<file path="src/rtl/imsic_setip_merge.sv">
// Buffers MSI setipnum messages and merges them with software writes into the per-file eip registers.
// Build option: define IMSIC_SETIP_DROP_CNT_EN to count discarded messages on o_drop_cnt.
module imsic_setip_merge #(
    parameter int unsigned NR_INTP_FILES   = 7,
    parameter int unsigned XLEN            = 64,
    parameter int unsigned NR_SRC_WIDTH    = 8,
    parameter int unsigned NR_REG          = 1,
    parameter int unsigned INTP_FILE_WIDTH = 3,
    parameter int unsigned FIFO_DEPTH      = 4
) (
    input  logic                                       clk,
    input  logic                                       rst,
    input  logic                                       i_setipnum_vld,
    output logic                                       o_setipnum_rdy,
    input  logic [NR_SRC_WIDTH-1:0]                    i_setipnum,
    input  logic [INTP_FILE_WIDTH-1:0]                 i_setipnum_file,
    input  logic [NR_INTP_FILES*NR_REG-1:0][XLEN-1:0]  eip_sw,
    input  logic [NR_INTP_FILES*NR_REG-1:0]            eip_sw_wr,
    output logic [NR_INTP_FILES*NR_REG-1:0][XLEN-1:0]  eip_final,
    output logic [15:0]                                o_drop_cnt
);

    localparam int unsigned NR_REGS  = NR_INTP_FILES * NR_REG;
    localparam int unsigned ID_SPACE = NR_REG * XLEN;
    localparam int unsigned PTR_W    = $clog2(FIFO_DEPTH);
    localparam int unsigned CNT_W    = $clog2(FIFO_DEPTH) + 1;

    typedef struct packed {
        logic [INTP_FILE_WIDTH-1:0] file;
        logic [NR_SRC_WIDTH-1:0]    id;
    } setip_ent_t;

    setip_ent_t                        fifo_mem [FIFO_DEPTH];
    logic [PTR_W-1:0]                  wr_ptr;
    logic [PTR_W-1:0]                  rd_ptr;
    logic [CNT_W-1:0]                  occ;
    logic [CNT_W-1:0]                  occ_nxt;
    logic                              push;
    logic                              pop;
    setip_ent_t                        head;
    logic                              ent_ok;
    int unsigned                       tgt_reg;
    int unsigned                       tgt_bit;
    logic [NR_REGS-1:0][XLEN-1:0]      eip_nxt;

    // Handshake and occupancy update; pop is unconditional whenever something is queued
    always_comb begin
        push    = i_setipnum_vld & o_setipnum_rdy;
        pop     = (occ != '0);
        occ_nxt = occ;
        case ({push, pop})
            2'b10:   occ_nxt = occ + CNT_W'(1);
            2'b01:   occ_nxt = occ - CNT_W'(1);
            default: occ_nxt = occ;
        endcase
    end

    always_ff @(posedge clk) begin
        if (rst) begin
            wr_ptr         <= '0;
            rd_ptr         <= '0;
            occ            <= '0;
            o_setipnum_rdy <= 1'b1;
        end else begin
            if (push) begin
                wr_ptr <= wr_ptr + PTR_W'(1);
            end
            if (pop) begin
                rd_ptr <= rd_ptr + PTR_W'(1);
            end
            occ            <= occ_nxt;
            o_setipnum_rdy <= (occ_nxt != CNT_W'(FIFO_DEPTH));
        end
    end

    // Payload storage needs no reset: pointers and occupancy gate every read
    always_ff @(posedge clk) begin
        if (push && !rst) begin
            fifo_mem[wr_ptr] <= '{file: i_setipnum_file, id: i_setipnum};
        end
    end

    // Decode the head entry into a register index and bit position
    always_comb begin
        head    = fifo_mem[rd_ptr];
        tgt_reg = 32'(head.file) * NR_REG + 32'(head.id) / XLEN;
        tgt_bit = 32'(head.id) % XLEN;
        ent_ok  = (32'(head.file) < NR_INTP_FILES) &&
                  (head.id != '0) &&
                  (32'(head.id) < ID_SPACE);
    end

    // Software write replaces the register, then the popped message ORs its bit on top
    always_comb begin
        eip_nxt = eip_final;
        for (int unsigned r = 0; r < NR_REGS; r++) begin
            if (eip_sw_wr[r]) begin
                eip_nxt[r] = eip_sw[r];
            end
            if (pop && ent_ok && (tgt_reg == r)) begin
                eip_nxt[r] = eip_nxt[r] | (XLEN'(1) << tgt_bit);
            end
            if ((r % NR_REG) == 0) begin
                eip_nxt[r][0] = 1'b0;
            end
        end
    end

    always_ff @(posedge clk) begin
        if (rst) begin
            eip_final <= '0;
        end else begin
            eip_final <= eip_nxt;
        end
    end

`ifdef IMSIC_SETIP_DROP_CNT_EN
    // Saturating count of popped entries that could not be applied
    always_ff @(posedge clk) begin
        if (rst) begin
            o_drop_cnt <= '0;
        end else if (pop && !ent_ok && (o_drop_cnt != 16'hFFFF)) begin
            o_drop_cnt <= o_drop_cnt + 16'd1;
        end
    end
`else
    assign o_drop_cnt = '0;
`endif

endmodule

</file>
<file path="config.mk">
export PLATFORM = ihp-sg13g2
export DESIGN_NAME = imsic_setip_merge
export DESIGN_NICKNAME = d
export VERILOG_FILES = /design/src/rtl/imsic_setip_merge.sv
export SDC_FILE = /design/constraint.sdc
export NUM_CORES = 1
export LEC_CHECK = 0
export ABC_AREA = 1
export BUFFER_PORTS_ARGS = -buffer_cell sg13g2_buf_2
export CORE_UTILIZATION = 57
export CTS_CLUSTER_DIAMETER = 40
export DETAILED_ROUTE_END_ITERATION = 8
export GPL_TIMING_DRIVEN = 0
export PLACE_DENSITY = 0.93
export RECOVER_POWER = 25
export SYNTH_ARGS = -nofsm -noshare
export SYNTH_HDL_FRONTEND = slang
export SYNTH_SLANG_ARGS = --single-unit
</file>
<file path="constraint.sdc">
create_clock -name clk -period 2.6 [get_ports clk]
set_input_delay 0 -clock clk [delete_from_list [all_inputs] [get_ports clk]]
set_output_delay 0 -clock clk [all_outputs]
set_load 0.05 [all_outputs]
</file>
# [Yosys cells after proc, flatten, opt, wreduce, memory -nomap -nowiden]
# Memories as Yosys holds them, arrays and structs flattened. A register that Yosys moved wholly into a read port is not among the register bits.
# Index checks and enable logic that the tools add are counted.
[totals] out_inout_bits=465 ramBits=44 n_memories=1 input_bits=469 regBits=456
[memory_table] name="fifo_mem" words=4 width=11 rd=1 rd_ports_with_merged_regs=1 write_ports=1 line="33" text="setip_ent_t fifo_mem [FIFO_DEPTH];"
[op_classes] shifts=1 reduce_logical=15 order_cmp=2 eq_ne=9 bitwise_logic=8 n_mux=19 add_sub_neg=5
[op_table] op="64-bit two-way mux" n=14
[op_table] op="64-bit OR" n=7
[op_table] op="1-bit by 6-bit left shift with 64-bit output, first input constant" n=1
[op_table] op="32-bit zero test" n=1
[op_table] op="4-bit by 3-bit == test with 1-bit output, second input constant" n=3
[op_table] op="1-bit logical AND" n=11
[op_table] op="4-bit by 2-bit == test with 1-bit output, second input constant" n=2
[op_table] op="8-bit by 7-bit < comparator with 1-bit output, second input constant" n=1
[op_table] op="8-bit nonzero test" n=1
[op_table] op="3-bit one-hot mux with 2 select lines" n=1
[op_table] op="2-bit by 1-bit adder with 2-bit output, second input constant" n=2
[op_table] op="3-bit by 2-bit adder with 4-bit output" n=1
[op_table] op="4-bit by 1-bit == test with 1-bit output, second input constant" n=1
[op_table] op="2-bit two-way mux" n=2
[op_table] op="3-bit by 1-bit adder with 3-bit output, second input constant" n=1
[op_table] op="3-bit < comparator, second input constant" n=1
[op_table] op="3-bit inequality test, second input constant" n=1
[op_table] op="3-bit nonzero test" n=1
[op_table] op="3-bit by 1-bit subtractor with 3-bit output, second input constant" n=1
[op_table] op="2-bit by 1-bit == test with 1-bit output, second input constant" n=1
[op_table] op="2-bit == test, second input constant" n=1
[op_table] op="1-bit two-way mux" n=2
[op_table] op="1-bit bitwise AND" n=1
[op_table] op="1-bit zero test" n=1

# [Depth between registers and ports, before layout]
# Gate-level depths: netlist of run 1.
[logic_depth] depth_word=6 mapped_depth=16 ltp_nobuf=11

# [Worst setup path before layout of run 1]
# OpenSTA, ideal clock, no wires.
[synth_path] kind="reg-to-reg" from="register with a tool-made name" to="register eip_final[155] (netlist name)" path_buffers=7 path_stages_with_launch=16 path_slack_ns=1.102 arrival_ns=1.370 setup_time_ns=0.128 period_less_slack_ns=1.498 cell_sequence="dfrbpq_1 buf_16 buf_8 buf_8 a21oi_1 o21ai_1 nand2_1 buf_4 nand3_1 nand3_1 nor2b_2 buf_16 buf_16 buf_16 nand3_1 a21oi_2"
[synth_rtl] element="end signal, assigned" line="113" text="eip_final <= eip_nxt;"
[synth_rtl] element="end, declared" line="19" text="output logic [NR_INTP_FILES*NR_REG-1:0][XLEN-1:0] eip_final,"

==> results of run 1 <==
-- kinds of logic after synthesis --
logic type / count (synthesis) / share of synthesized area, %
and+or+nand+nor: 1189 / 21.32
DFF: 495 / 49.92
other: 2 / 0.02988
AOI/OAI and AO/OA: 897 / 17.95
buffers and inverters: 394 / 10.78
-- state kept, by name, summed over array words and instances, names as in the netlist, named ones only --
signal          count
fifo_mem           44
occ                 3
o_setipnum_rdy      1
wr_ptr              2
rd_ptr              2
eip_final         441
-- critical path, cell delays in order, from the launching register on --
cell and delay (ns):
sg13g2_dfrbpq_2 0.19, sg13g2_buf_16 0.09, sg13g2_inv_8 0.03, sg13g2_buf_1 0.20
sg13g2_nand2_1 0.12, sg13g2_nand3_1 0.09, sg13g2_and2_1 0.13, sg13g2_buf_4 0.10
sg13g2_buf_2 0.13, sg13g2_nor3_2 0.07, sg13g2_nand3_1 0.09, sg13g2_nand3_1 0.09
sg13g2_buf_4 0.10, sg13g2_nor2b_2 0.09, sg13g2_buf_16 0.10, sg13g2_buf_16 0.09
sg13g2_buf_8 0.09, sg13g2_buf_1 0.27, sg13g2_nand3_1 0.29, sg13g2_a21oi_1 0.14
-- Yosys cell counts (2+ instances only) --
cell	number	area share, %
sg13g2_dfrbpq_1	495	50
sg13g2_o21ai_1	437	8.2
sg13g2_nor2b_2	4	0.10
sg13g2_buf_1	192	2.9
sg13g2_a21oi_2	86	2.6
sg13g2_a22oi_1	64	1.4
sg13g2_nand2_2	7	0.16
sg13g2_and2_1	2	0.037
sg13g2_nand2b_1	506	9.4
sg13g2_nor2b_1	4	0.075
sg13g2_nor2_1	147	2.2
sg13g2_nand3_1	397	7.4
sg13g2_nand2_1	112	1.7
sg13g2_a21oi_1	310	5.8
sg13g2_buf_8	81	3.9
sg13g2_inv_2	2	0.030
sg13g2_buf_16	22	2.1
sg13g2_buf_4	24	0.72
sg13g2_buf_2	35	0.65
sg13g2_inv_1	35	0.39
sg13g2_nor3_1	6	0.11
-- repair_timing --
item                       CTS  global route
hold buffers               447             2
setup endpoints to repair  428           287
setup buffers                1             4
hold endpoints to repair   485             2
gates resized for setup     67            37
pin swaps                    8            15
-- path summary, 6_finish.rpt --
| path | start | slack (ns) | cells after the start | endpoint |
|---|---|---|---|---|
| min reg2reg | fifo_mem[1][6] | 0.31 | 2 | fifo_mem[1][6] |
| min | eip_sw[194] | 0.06 | 4 | eip_final[194] |
| max | flop | -0.05 | 19 | eip_final[427] |
| max reg2reg | flop | -0.05 | 19 | eip_final[427] |
-- cell type report --
type                    count  area, sq um  share of cell area (%)
plain buffers             353         4953                   6.519
clock buffers             143         5942                   7.821
multi-input cells        2086        19140                   25.19
clock inverters            41        306.6                  0.4036
repair buffers           1611        17360                   22.85
inverters                  40        268.5                  0.3534
tie cells                 518         3759                   4.948
flip-flops and latches    495        24250                   31.92
-- layer usage --
layer	share of wire, %	up-vias	wire, um	GRT usage (%)
Metal5	3.8	-	11190	2.375
Metal4	27	1342	79200	20.59
Metal2	34	18869	99090	70.05
Metal1	-	14560	-	-
Metal3	36	7364	104800	43.50
-- power groups by stage --
stage                     sequential, mW  combinational [mW]  clock (mW)
after floorplan                     12.0                2.42           0
after global placement              11.3                4.74           0
after detailed placement            11.3                5.24           0
after CTS                           11.3                5.89        10.4
after global routing                11.4                6.66        11.1
final                               11.4                6.66        11.1
==> results.md, run 1 <==
- The flow ran to the end, but the final reports show violations.
- The checks that failed: fanout limit, setup timing.
- The tree built by TritonCTS fans out to 495 sinks.
- The synthesis-to-layout area growth is 56.41%.
- The share of the clock period used by the worst path after layout is 101.9%.
- In this run the remaining antenna-violating nets after routing total 0.
- The core utilization of the finished layout is 90.78%.
- For this floorplan the total number of well-tap instances is 0.
- After layout, the minimum clock period comes to 2.649 ns.
- The post-detailed-placement cell area is 0.06234 sq mm.
- The critical path class is reg2reg.
- The final cell area excluding filler cells is 0.07598 sq mm.
- The internal power of the cells totals 20.67 mW.
- Of the total power, the share spent switching nets is 29.11%.
- The number of port buffers is 895.
- The launching element type of the critical path is a flop.
- The repair_antennas step left the layout with diodes totalling 0.
- The number of buffers created by CTS is 112.
- The global-route wire length before repair is 373,700 um.
- The total die area is 0.1069 sq mm.
- The final wirelength is 294,300 um.
- The final weighted congestion in routability-driven placement is 0.6442.
- The synthesized netlist occupies a cell area of 0.04858 sq mm.
- The number of global-route vias before repair is 37,051.
- The starting density of the core is slightly below 60%.
- The normalized max-slew margin is about three quarters.
- The part of the total power dissipated in combinational logic is between 20% and 30%.
- The first-pass iteration count of the detailed router is 8.
- The clock tree from TritonCTS is done.
- In this run the mean area of a mapped cell was 16.32 sq um.
- The H-tree generated during clock tree synthesis spans 4 levels.
- For the worst setup path, the data arrival time is 2.85 ns.
- After the first detailed-routing iteration, the DRC count stood at 7,900.
- The post-synthesis sequential area ratio is about half.
- The number of instances in the synthesized netlist is 2,977.
- The floorplan step set the die height to 326.9 um.
- The flip-flop and latch count after synthesis is 495.
- At the worst endpoint, the required time is 2.81 ns.
- The final critical-path setup slack is -0.04935 ns.
- Timing analysis after detailed placement gives a worst setup slack of -1.366 ns.
- The tightest min-delay check is of the in2reg type.
- After the flow finishes, the layout carries non-filler instances totaling 5,287.
- VDD sags by at most 17.71 mV.
- 934 I/O pins were placed.
- STA classifies the critical path endpoint as a flop.
- At the end of the flow, the number of nets in the layout was approximately 5,700.
- The leakage dissipation is 1450 nW.
- CTS placed an instance of sg13g2_buf_16 at the clock tree root.
- Using the TritonRoute via totals, the vias-per-cell ratio works out to 7.970.
- The number of hold violations in the final report is 0.
- The number of max-fanout violations in the final report is 1.
- The total half-perimeter wirelength after legalization and detailed placement is 158,300 um.
- The fmax is 377.5 MHz.
- The library cell used most frequently in the layout, excluding fill and tap cells, is sg13g2_buf_2.
- The max-slew violation count is 0.
- For the final database, setup skew stands at 0.01708 ns.
- After detailed routing, the number of remaining DRC violations is 0.
- The die width is 326.9 um.
- The layout cell share with drive strength beyond 1 is 22.07%.
- The detailed-route via count is 42,135.
- Along the worst path, the maximum fanout reaches 8.
- The total chip power is 29.16 mW.
- Counting the fill cells in the layout gives around 1,800.
- The leading register cell type out of synthesis is sg13g2_dfrbpq_1.
- Across the run, the number of max-cap violations was 0.
- Setup violations remaining at the end of the flow were counted as 5.
- In the layout the commonest cells are sg13g2_buf_2 (724), sg13g2_buf_1 (639), sg13g2_nand2b_1 (506).
- For this run, the number of Yosys warnings is 1.
- Global routing consumed, over all layers together, between 30% and 40% of the routing resources.
- The sequential share of power is just under 40%.
- The setup TNS is -0.1388 ns.
- The switching power total is 8.489 mW.
- The number of antenna violations at the first check in global routing was 0.
- The number of standard-cell rows in the floorplan is 76.
- The power per unit of standard cell area is 383.7 mW/mm^2.
- In this run the standard cell core region covers 0.08370 sq mm.
- The minimum hold slack is 0.05951 ns.
- The deepest clock path buffer count is 3.
- The clock input transition at the sequential cells of the worst setup and hold paths is ~0.030 ns.
- The pin count of the biggest net entering global routing is 17.
- The average wire per standard cell is 55.66 um.
- Once placement completed, the tool counted placed cells totaling 4,649.
- The number of distinct library cell variants in the gate-level netlist after synthesis is 30.
- The clock latency reported for the late side of the worst-skew pair is 0.35 ns.
- For the pin with the worst max-slew slack, the measured transition is 0.6567 ns.
- The clock network is responsible for 38.0% of the overall power.
- The total congestion overflow after global routing is 0.
Note: power is estimated with default switching activity, not from simulation.
==> run 2: changes to the inputs <==
--- a/config.mk
+++ b/config.mk
@@ -12,7 +12,7 @@
 export DETAILED_ROUTE_END_ITERATION = 8
 export GPL_TIMING_DRIVEN = 0
 export PLACE_DENSITY = 0.93
-export RECOVER_POWER = 25
+export RECOVER_POWER = 100
 export SYNTH_ARGS = -nofsm -noshare
 export SYNTH_HDL_FRONTEND = slang
 export SYNTH_SLANG_ARGS = --single-unit
==> run 2 against run 1 <==
Compared with the run above: the run still ends with fanout limit, setup timing unresolved; non-clock buffer count stayed put; power is 0.23% lower; via count shrank 0.81%.
==> results.md, run 2 (same netlist as run 1, synthesis figures left out) <==
- The flow ran to the end, but the final reports show violations.
- The checks that failed: fanout limit, setup timing.
- The number of flip-flops in the largest register is 441 (unchanged).
- The number of design rule violations left after detail routing is 0 (unchanged).
- The height of the chip is 326.9 um (unchanged).
- The fmax came to 369.5 MHz (-2.1%).
- The clock latency reported for the late side of the worst-skew pair is 0.35 ns (about the same).
- The number of tapcells is 0 (unchanged).
- The count of cells along the worst hold path is 4 (unchanged).
- The worst-margin pin slew is 0.6141 ns (-0.04264 ns).
- The max-capacitance violation count is 0 (unchanged).
- The launching element type of the critical path is a flop.
- The minimum setup slack after placement was -1.366 ns (unchanged).
- The number of global-route vias before repair is 37,051 (unchanged).
- The starting density of the core is 58.04% (unchanged).
- TritonCTS built the clock tree.
- The multi-input logic area is 0.01914 sq mm (unchanged).
- The net switching share of the total power came to 29.11% (about the same).
- The number of diodes is 0 (unchanged).
- The worst min-delay path category is in2reg.
- The number of max-fanout violations in the final report came to 1 (unchanged).
- Clock tree synthesis selected as its root buffer the cell sg13g2_buf_16.
- The minimum hold slack was 0.05760 ns (-0.001915 ns).
- The number of port buffers is 895 (unchanged).
- The register with the most flip-flops in the final layout is eip_final.
- The power per unit of standard cell area is 384.8 mW/mm^2 (+0.27%).
- The die width is 326.9 um (unchanged).
- The synthesis-to-layout area growth is 55.62%.
- The worst hold endpoint is eip_final[194].
- The number of sinks driven by the clock tree was 495 (unchanged).
- The layout cell share with drive strength beyond 1 came to 18.10% (-4.0 points).
- The final weighted congestion in routability-driven placement was 0.6442 (unchanged).
- The final wirelength is 293,700 um (-0.20%).
- The internal power summed over all cells came to 20.62 mW (-0.22%).
- The worst register-to-register path ends at eip_final[427].
- The average vias per placed instance is 7.905 (-0.81%).
- The final critical-path setup slack was -0.1064 ns (-0.05704 ns).
- The type of element capturing the critical path is a flop.
- The sequential share of power came to 39.2% (about the same).
- The clock input transition at the sequential cells of the worst setup and hold paths came to 0.03 ns (about the same).
- The core outline area came to 0.08370 sq mm (unchanged).
- The maximum net fanout on the critical path is 8 (unchanged).
- The number of nets in the finished design was 5,686 (unchanged).
- The post-route clock skew is 0.01738 ns (+0.0003026 ns).
- The top-level I/O count is 934 (unchanged).
- The average wire per standard cell is 55.55 um (-0.20%).
- The leading cell type in the layout, fill and taps excluded is sg13g2_buf_1.
- The total die area was 0.1069 sq mm (unchanged).
- The register-to-register setup slack is -0.11 ns (-0.06 ns).
- The global-route wire length before repair was 373,700 um (unchanged).
- The deepest clock path buffer count is 3 (unchanged).
- The count of routing violations after the opening detailed-route iteration is 7,845 (-0.70%).
- The leakage dissipation is 1437 nW (-0.92%).
- The logic depth of the worst register-to-register path is 19 (unchanged).
- The number of antenna violations at the first check in global routing is 0 (unchanged).
- The total area of sequential cells was 0.02425 sq mm (unchanged).
- The part of the total power dissipated in combinational logic is 22.7% (about the same).
- The total congestion overflow after global routing is 0 (unchanged).
- The total half-perimeter wirelength after legalization and detailed placement is 158,300 um (unchanged).
- The detailed-route via count is 41,793 (-0.81%).
- The time the worst path needs with I/O delays and setup is 2.706 ns (+0.05704 ns).
- The total global-route track usage is 32.99% (unchanged).
- The number of standard-cell rows in the floorplan came to 76 (unchanged).
- The setup-violating endpoint count in the final report was 14 (+9).
- The normalized max-slew margin is 75.51% (+1.7 points).
- The switching power total came to 8.468 mW (-0.25%).
- The total of fill cells in the finished design is 2,018 (+9.4%).
- The portion of total power attributed to the clock network is 38.1% (about the same).
- The start point of the worst hold path is eip_sw[194].
- The number of nets with antenna violations after routing is 0 (unchanged).
- The number of buffers created by CTS is 112 (unchanged).
- The worst endpoint data arrival time is 2.91 ns (+0.06 ns).
- The worst supply voltage drop on vdd is 18.04 mV (+1.8%).
- The number of hold violations in the final report is 0 (unchanged).
- The library cells used most frequently in the layout, excluding fill and tap cells, are sg13g2_buf_1 (849), sg13g2_buf_2 (514), sg13g2_nand2b_1 (506).
- The pin count of the biggest net entering global routing is 17 (unchanged).
- The max-slew violation count is 0 (unchanged).
- The share of the clock period used by the worst path after layout is 104.1% (+2.2 points).
- By startpoint and endpoint, the worst setup path is classified as reg2reg.
- The largest registers in the layout are eip_final x441, fifo_mem x44, occ x3.
- The deepest level of the CTS H-tree came to 4 (unchanged).
- The data required time at the worst endpoint came to 2.80 ns (about the same).
- The first-pass iteration count of the detailed router is 5 (-3).
## run 2: critical path, cell delays in order (launching register included)
cell	delay (ns)
sg13g2_dfrbpq_2	0.19
sg13g2_buf_16	0.09
sg13g2_inv_8	0.02
sg13g2_buf_1	0.22
sg13g2_nand2_1	0.13
sg13g2_nand3_1	0.08
sg13g2_and2_1	0.13
sg13g2_buf_4	0.11
sg13g2_buf_2	0.13
sg13g2_nor3_2	0.07
sg13g2_nand3_1	0.09
sg13g2_nand3_1	0.10
sg13g2_buf_4	0.11
sg13g2_nor2b_2	0.09
sg13g2_buf_16	0.10
sg13g2_buf_16	0.09
sg13g2_buf_8	0.09
sg13g2_buf_1	0.29
sg13g2_nand3_1	0.29
sg13g2_a21oi_1	0.15
## run 2: cell type report
cell class / instances / share of cell area [%]
Sequential cell: 495 / 32.08
Timing Repair Buffer: 1611 / 22.46
Clock buffer: 143 / 7.860
Clock inverter: 41 / 0.4056
Tie cell: 518 / 4.973
Inverter: 40 / 0.3552
Multi-Input combinational cell: 2086 / 25.32
Buffer: 353 / 6.550
## run 2: how the worst max path moves through the flow
| stage | cells past startpoint | endpoint | slack, ns |
|---|---|---|---|
| 5_1_grt | 20 | eip_final[372] | -0.11 |
| 4_1_cts | 20 | eip_final[381] | 0.0003 |
| 6_report | 19 | eip_final[427] | -0.11 |
| 3_3_place_gp | 15 | eip_final[158] | 0.68 |
| 3_5_place_dp | 21 | eip_final[158] | -1.37 |
| 2_1_floorplan | 15 | eip_final[155] | 1.10 |
## run 2: per-stage QoR
| step | util (%) | power (mW) | cell area [sq um] | std cells | TNS (ns) |
|---|---|---|---|---|---|
| 3_5_place_dp | 74.48 | 16.57 | 62340 | 4649 | -315.37 |
| 4_1_cts | 90.98 | 27.59 | 76150 | 5281 | 0 |
| 6_report | 90.32 | 29.09 | 75600 | 5287 | -0.4312 |
| 5_1_grt | 90.32 | 29.10 | 75600 | 5287 | -0.8319 |
| 2_1_floorplan | - | 14.42 | 52320 | 3493 | 0 |
| 3_3_place_gp | 72.21 | 16.04 | 60440 | 4388 | 0 |
## run 2: power groups by stage
stage               clock (mW)  sequential [mW]  combinational, mW
finish                    11.1             11.4               6.60
global route              11.1             11.4               6.61
CTS                       10.4             11.3               5.89
floorplan                    0             12.0               2.42
global placement             0             11.3               4.74
detailed placement           0             11.3               5.24
## run 2: repair_timing
| action | CTS | global route |
|---|---|---|
| gates resized for setup | 67 | 37 |
| setup endpoints to repair | 428 | 287 |
| hold endpoints to repair | 485 | 2 |
| pin swaps | 8 | 15 |
| hold buffers | 447 | 2 |
| setup buffers | 1 | 4 |
## run 2: routing by layer
| metal | wire length [um] | up-vias | track usage [%] |
|---|---|---|---|
| Metal5 | 11290 | - | 2.375 |
| Metal4 | 79510 | 1341 | 20.59 |
| Metal3 | 104300 | 7165 | 43.50 |
| Metal2 | 98610 | 18742 | 70.05 |
| Metal1 | - | 14545 | - |
==> run 3: changes to the inputs <==
--- a/config.mk
+++ b/config.mk
@@ -6,12 +6,12 @@
 export NUM_CORES = 1
 export LEC_CHECK = 0
 export ABC_AREA = 1
-export BUFFER_PORTS_ARGS = -buffer_cell sg13g2_buf_2
-export CORE_UTILIZATION = 57
+export CORE_UTILIZATION = 60
 export CTS_CLUSTER_DIAMETER = 40
 export DETAILED_ROUTE_END_ITERATION = 8
+export DONT_BUFFER_PORTS = 1
 export GPL_TIMING_DRIVEN = 0
-export PLACE_DENSITY = 0.93
+export PLACE_DENSITY = 0.84
 export RECOVER_POWER = 100
 export SYNTH_ARGS = -nofsm -noshare
 export SYNTH_HDL_FRONTEND = slang
==> run 3 against run 2 <==
Compared with the run above: the run still ends with fanout limit, setup timing unresolved; die area down 4.5%; cell area down 8.6%; critical path depth up 3; clock skew up 0.017 ns; core utilization down 3.4 points; non-clock buffer count down 893; maximum frequency down 0.76%; sequential cell count unchanged; combinational power down 24%; first-iteration DRC count down 15%; largest cell class unchanged; highest routed layer unchanged.
==> results.md, run 3 (same netlist as run 1, synthesis figures left out) <==
- The starting density of the core is 61.12% (+3.1 points).
- The number of design rule violations left after detail routing is 0 (unchanged).
- The deepest clock path buffer count is 3 (unchanged).
- The first-pass iteration count of the detailed router is 5 (unchanged).
- The total congestion overflow after global routing was 0 (unchanged).
- The detailed-route via count is 36,031 (-14%).
- The setup-violating endpoint count in the final report came to 1 (-13).
- The count of cells along the worst hold path is 4 (unchanged).
- The count of placed standard cells including taps is 3,751 (-19%).
- The type of element capturing the critical path is a flop.
- The fraction of Metal2 tracks used by global routing is 65.47% (-4.6 points).
- The average vias per placed instance is 8.152 (+3.1%).
- By instance count, the cell type seen most on the critical path is sg13g2_buf_8.
- The worst supply voltage drop on vdd is 9.108 mV (-50%).
- The number of hold violations in the final report is 0 (unchanged).
- In this run the critical register-to-register path is captured at eip_final[265].
- The total global-route track usage was 29.37% (-3.6 points).
- The max-slew violation count is 0 (unchanged).
- Metal2 is the most crowded layer.
- The time the worst path needs with I/O delays and setup is 2.727 ns (+0.02062 ns).
- The share of the clock period used by the worst path after layout was 104.9% (+0.79 points).
- The number of buffers created by CTS is 117 (+4.5%).
- The pin count of the biggest net entering global routing is 17 (unchanged).
- The clock tree from TritonCTS is done.
- The count of routing violations after the opening detailed-route iteration came to 6,670 (-15%).
- The deepest level of the CTS H-tree is 4 (unchanged).
- The normalized max-slew margin was 74.41% (-1.1 points).
- The leakage dissipation is 1494 nW (+4.0%).
- The delay of the slowest critical-path stage is 0.29 ns (about the same).
- The number of flip-flops in the largest register is 441 (unchanged).
- The core outline area was 0.07949 sq mm (-5.0%).
- The start point of the worst hold path is eip_sw_wr[5].
- The number of max-fanout violations in the final report is 2 (+1).
- The power per unit of standard cell area is 423.4 mW/mm^2 (+10%).
- Traced cell by cell, the critical path runs through buf_16 -> buf_8 -> inv_16 -> buf_16 -> buf_4 -> a21oi_2 -> o21ai_1 -> nand2_2 -> nand2b_1 -> nand2_1 -> a21oi_1 -> buf_8 -> buf_8 -> nor2b_2 -> buf_8 -> buf_8 -> buf_16 -> buf_8 -> buf_8 -> buf_2 -> nand3_1 -> a21oi_1.
- The maximum net fanout on the critical path is 8 (unchanged).
- The largest registers in the layout are eip_final x441, fifo_mem x44, occ x3.
- The height of the chip is 319.5 um (-2.3%).
- The number of antenna violations at the first check in global routing is 0 (unchanged).
- The library cell used most frequently in the layout, excluding fill and tap cells, is sg13g2_nand2b_1.
- The total die area is 0.1021 sq mm (-4.5%).
- In this run the worst hold path is classified as in2reg.
- The synthesis-to-layout area growth is 42.22%.
- The worst-margin pin slew came to 0.6417 ns (+0.02761 ns).
- The final cell count without fillers is 4,420 (-16%).
- The Metal2 wire length came to 90,630 um (-8.1%).
- The number of port buffers was 0 (-100%).
- The setup TNS was -0.1270 ns (+0.3042 ns).
- The final weighted congestion in routability-driven placement was 0.7036 (+9.2%).
- The clock input transition at the sequential cells of the worst setup and hold paths is 0.03 ns (about the same).
- The post-route clock skew is 0.03427 ns (+0.01689 ns).
- The data required time at the worst endpoint came to 2.74 ns (-0.06 ns).
- The total half-perimeter wirelength after legalization and detailed placement is 148,400 um (-6.2%).
- The tree is rooted in a sg13g2_buf_16.
- The global-route Metal3 utilization is 40.23% (-3.3 points).
- The master of the slowest instance on the critical path is sg13g2_a21oi_1.
- The top cell types in the final layout, fill and taps aside, are sg13g2_nand2b_1 (506), sg13g2_tiehi (495), sg13g2_dfrbpq_1 (494).
- The logic depth of the worst register-to-register path was 22 (+3).
- The top-level I/O count is 934 (unchanged).
- The launching element type of the critical path is a flop.
- The number of global-route vias before repair was 31,401 (-15%).
- The checks that failed: fanout limit, setup timing.
- The number of standard-cell rows in the floorplan was 74 (-2.6%).
- The global-route Metal4 utilization is 15.16% (-5.4 points).
- The global-route wire length before repair is 319,000 um (-15%).
- The flow ran to the end, but the final reports show violations.
- The clock latency reported for the late side of the worst-skew pair is 0.37 ns (+0.02 ns).
- The core utilization of the finished layout is 86.92% (-3.4 points).
- The average wire per standard cell is 56.67 um (+2.0%).
- The register-to-register setup slack was -0.13 ns (-0.02 ns).
- eip_final holds more flip-flops than any other register.
- The number of nets with antenna violations after routing is 0 (unchanged).
- The path with the worst hold slack has its endpoint at eip_final[323].
- The die width was 319.5 um (-2.3%).
- The fmax is 366.7 MHz (-0.76%).
- The max-capacitance violation count is 0 (unchanged).
- The number of tapcells was 0 (unchanged).
- The final wirelength came to 250,500 um (-15%).
- The total Metal4 wirelength after detailed routing came to 61,110 um (-23%).
- The number of sinks driven by the clock tree is 495 (unchanged).
- The final critical-path setup slack is -0.1270 ns (-0.02062 ns).
- The worst endpoint data arrival time was 2.87 ns (-0.04 ns).
- The number of nets in the finished design is 4,798 (-16%).
- The total of fill cells in the finished design came to 1,977 (-2.0%).
- The routed length on Metal3 is 92,140 um (-12%).
- The critical path class is reg2reg.
- The layout cell share with drive strength beyond 1 is 11.50% (-6.6 points).
## run 3: cell count changes in the layout (fill, tap and decap cells not counted), sizes merged
cell | before | now
antennanp | 0 | 2
dlygate4sd3 | 449 | 454
inv | 81 | 92
buf | 1658 | 773
## run 3: worst max-delay path, delay by kind of cell (launching register included)
kind / cells / cell delay, ns
flops: 1 / 0.20
compound gates: 4 / 0.53
simple gates: 5 / 0.55
buf+inv: 13 / 1.24
## run 3: power breakdown
group	switching (mW)	internal [mW]
registers	1.21	11.0
logic	3.09	1.94
clock network	3.73	8.25
## run 3: worst max path at each step
stage / slack [ns] / from / to
floorplan: 1.10 / flop / eip_final[155]
global placement: 0.74 / flop / eip_final[341]
detailed placement: -1.36 / flop / eip_final[299]
CTS: 0.007 / flop / eip_final[180]
global route: -0.22 / flop / eip_final[265]
finish: -0.13 / flop / eip_final[265]
## run 3: through the flow
stage / setup WS (ns) / area, sq um / hold slack, ns / power (mW)
finish: -0.1270 / 69090 / 0.1288 / 29.25
global route: -0.2170 / 69080 / 0.03970 / 29.42
CTS: 0.007189 / 68870 / 0.03996 / 27.89
detailed placement: -1.361 / 54200 / 0.1745 / 16.00
global placement: 0.7412 / 52320 / 0.1652 / 15.47
floorplan: 1.102 / 52320 / 0.1520 / 14.42
## run 3: timing repair
| item | CTS | global route |
|---|---|---|
| hold buffers | 454 | 0 |
| resized for setup | 57 | 40 |
| hold endpoints to repair | 492 | 0 |
| endpoints found under the setup margin | 430 | 228 |
| setup buffers | 1 | 0 |
| pin swaps | 5 | 9 |
## run 3: area by class of cell
cell class | count | area, sq um | share of cell area (%)
antenna | 2 | 10.89 | 0.01576
buffer | 354 | 4959 | 7.178
clock buffer | 156 | 6641 | 9.612
clock inverter | 52 | 399.2 | 0.5778
inverter | 40 | 268.5 | 0.3887
multi-input combinational | 2086 | 19110 | 27.66
sequential | 495 | 24250 | 35.10
tie | 518 | 3759 | 5.442
timing repair buffer | 717 | 9685 | 14.02
## run 3: metal layers
metal	vias to the layer above	share of wire (%)
Metal1	12791	-
Metal2	16590	36
Metal3	5898	37
Metal4	752	24
Metal5	-	2.6
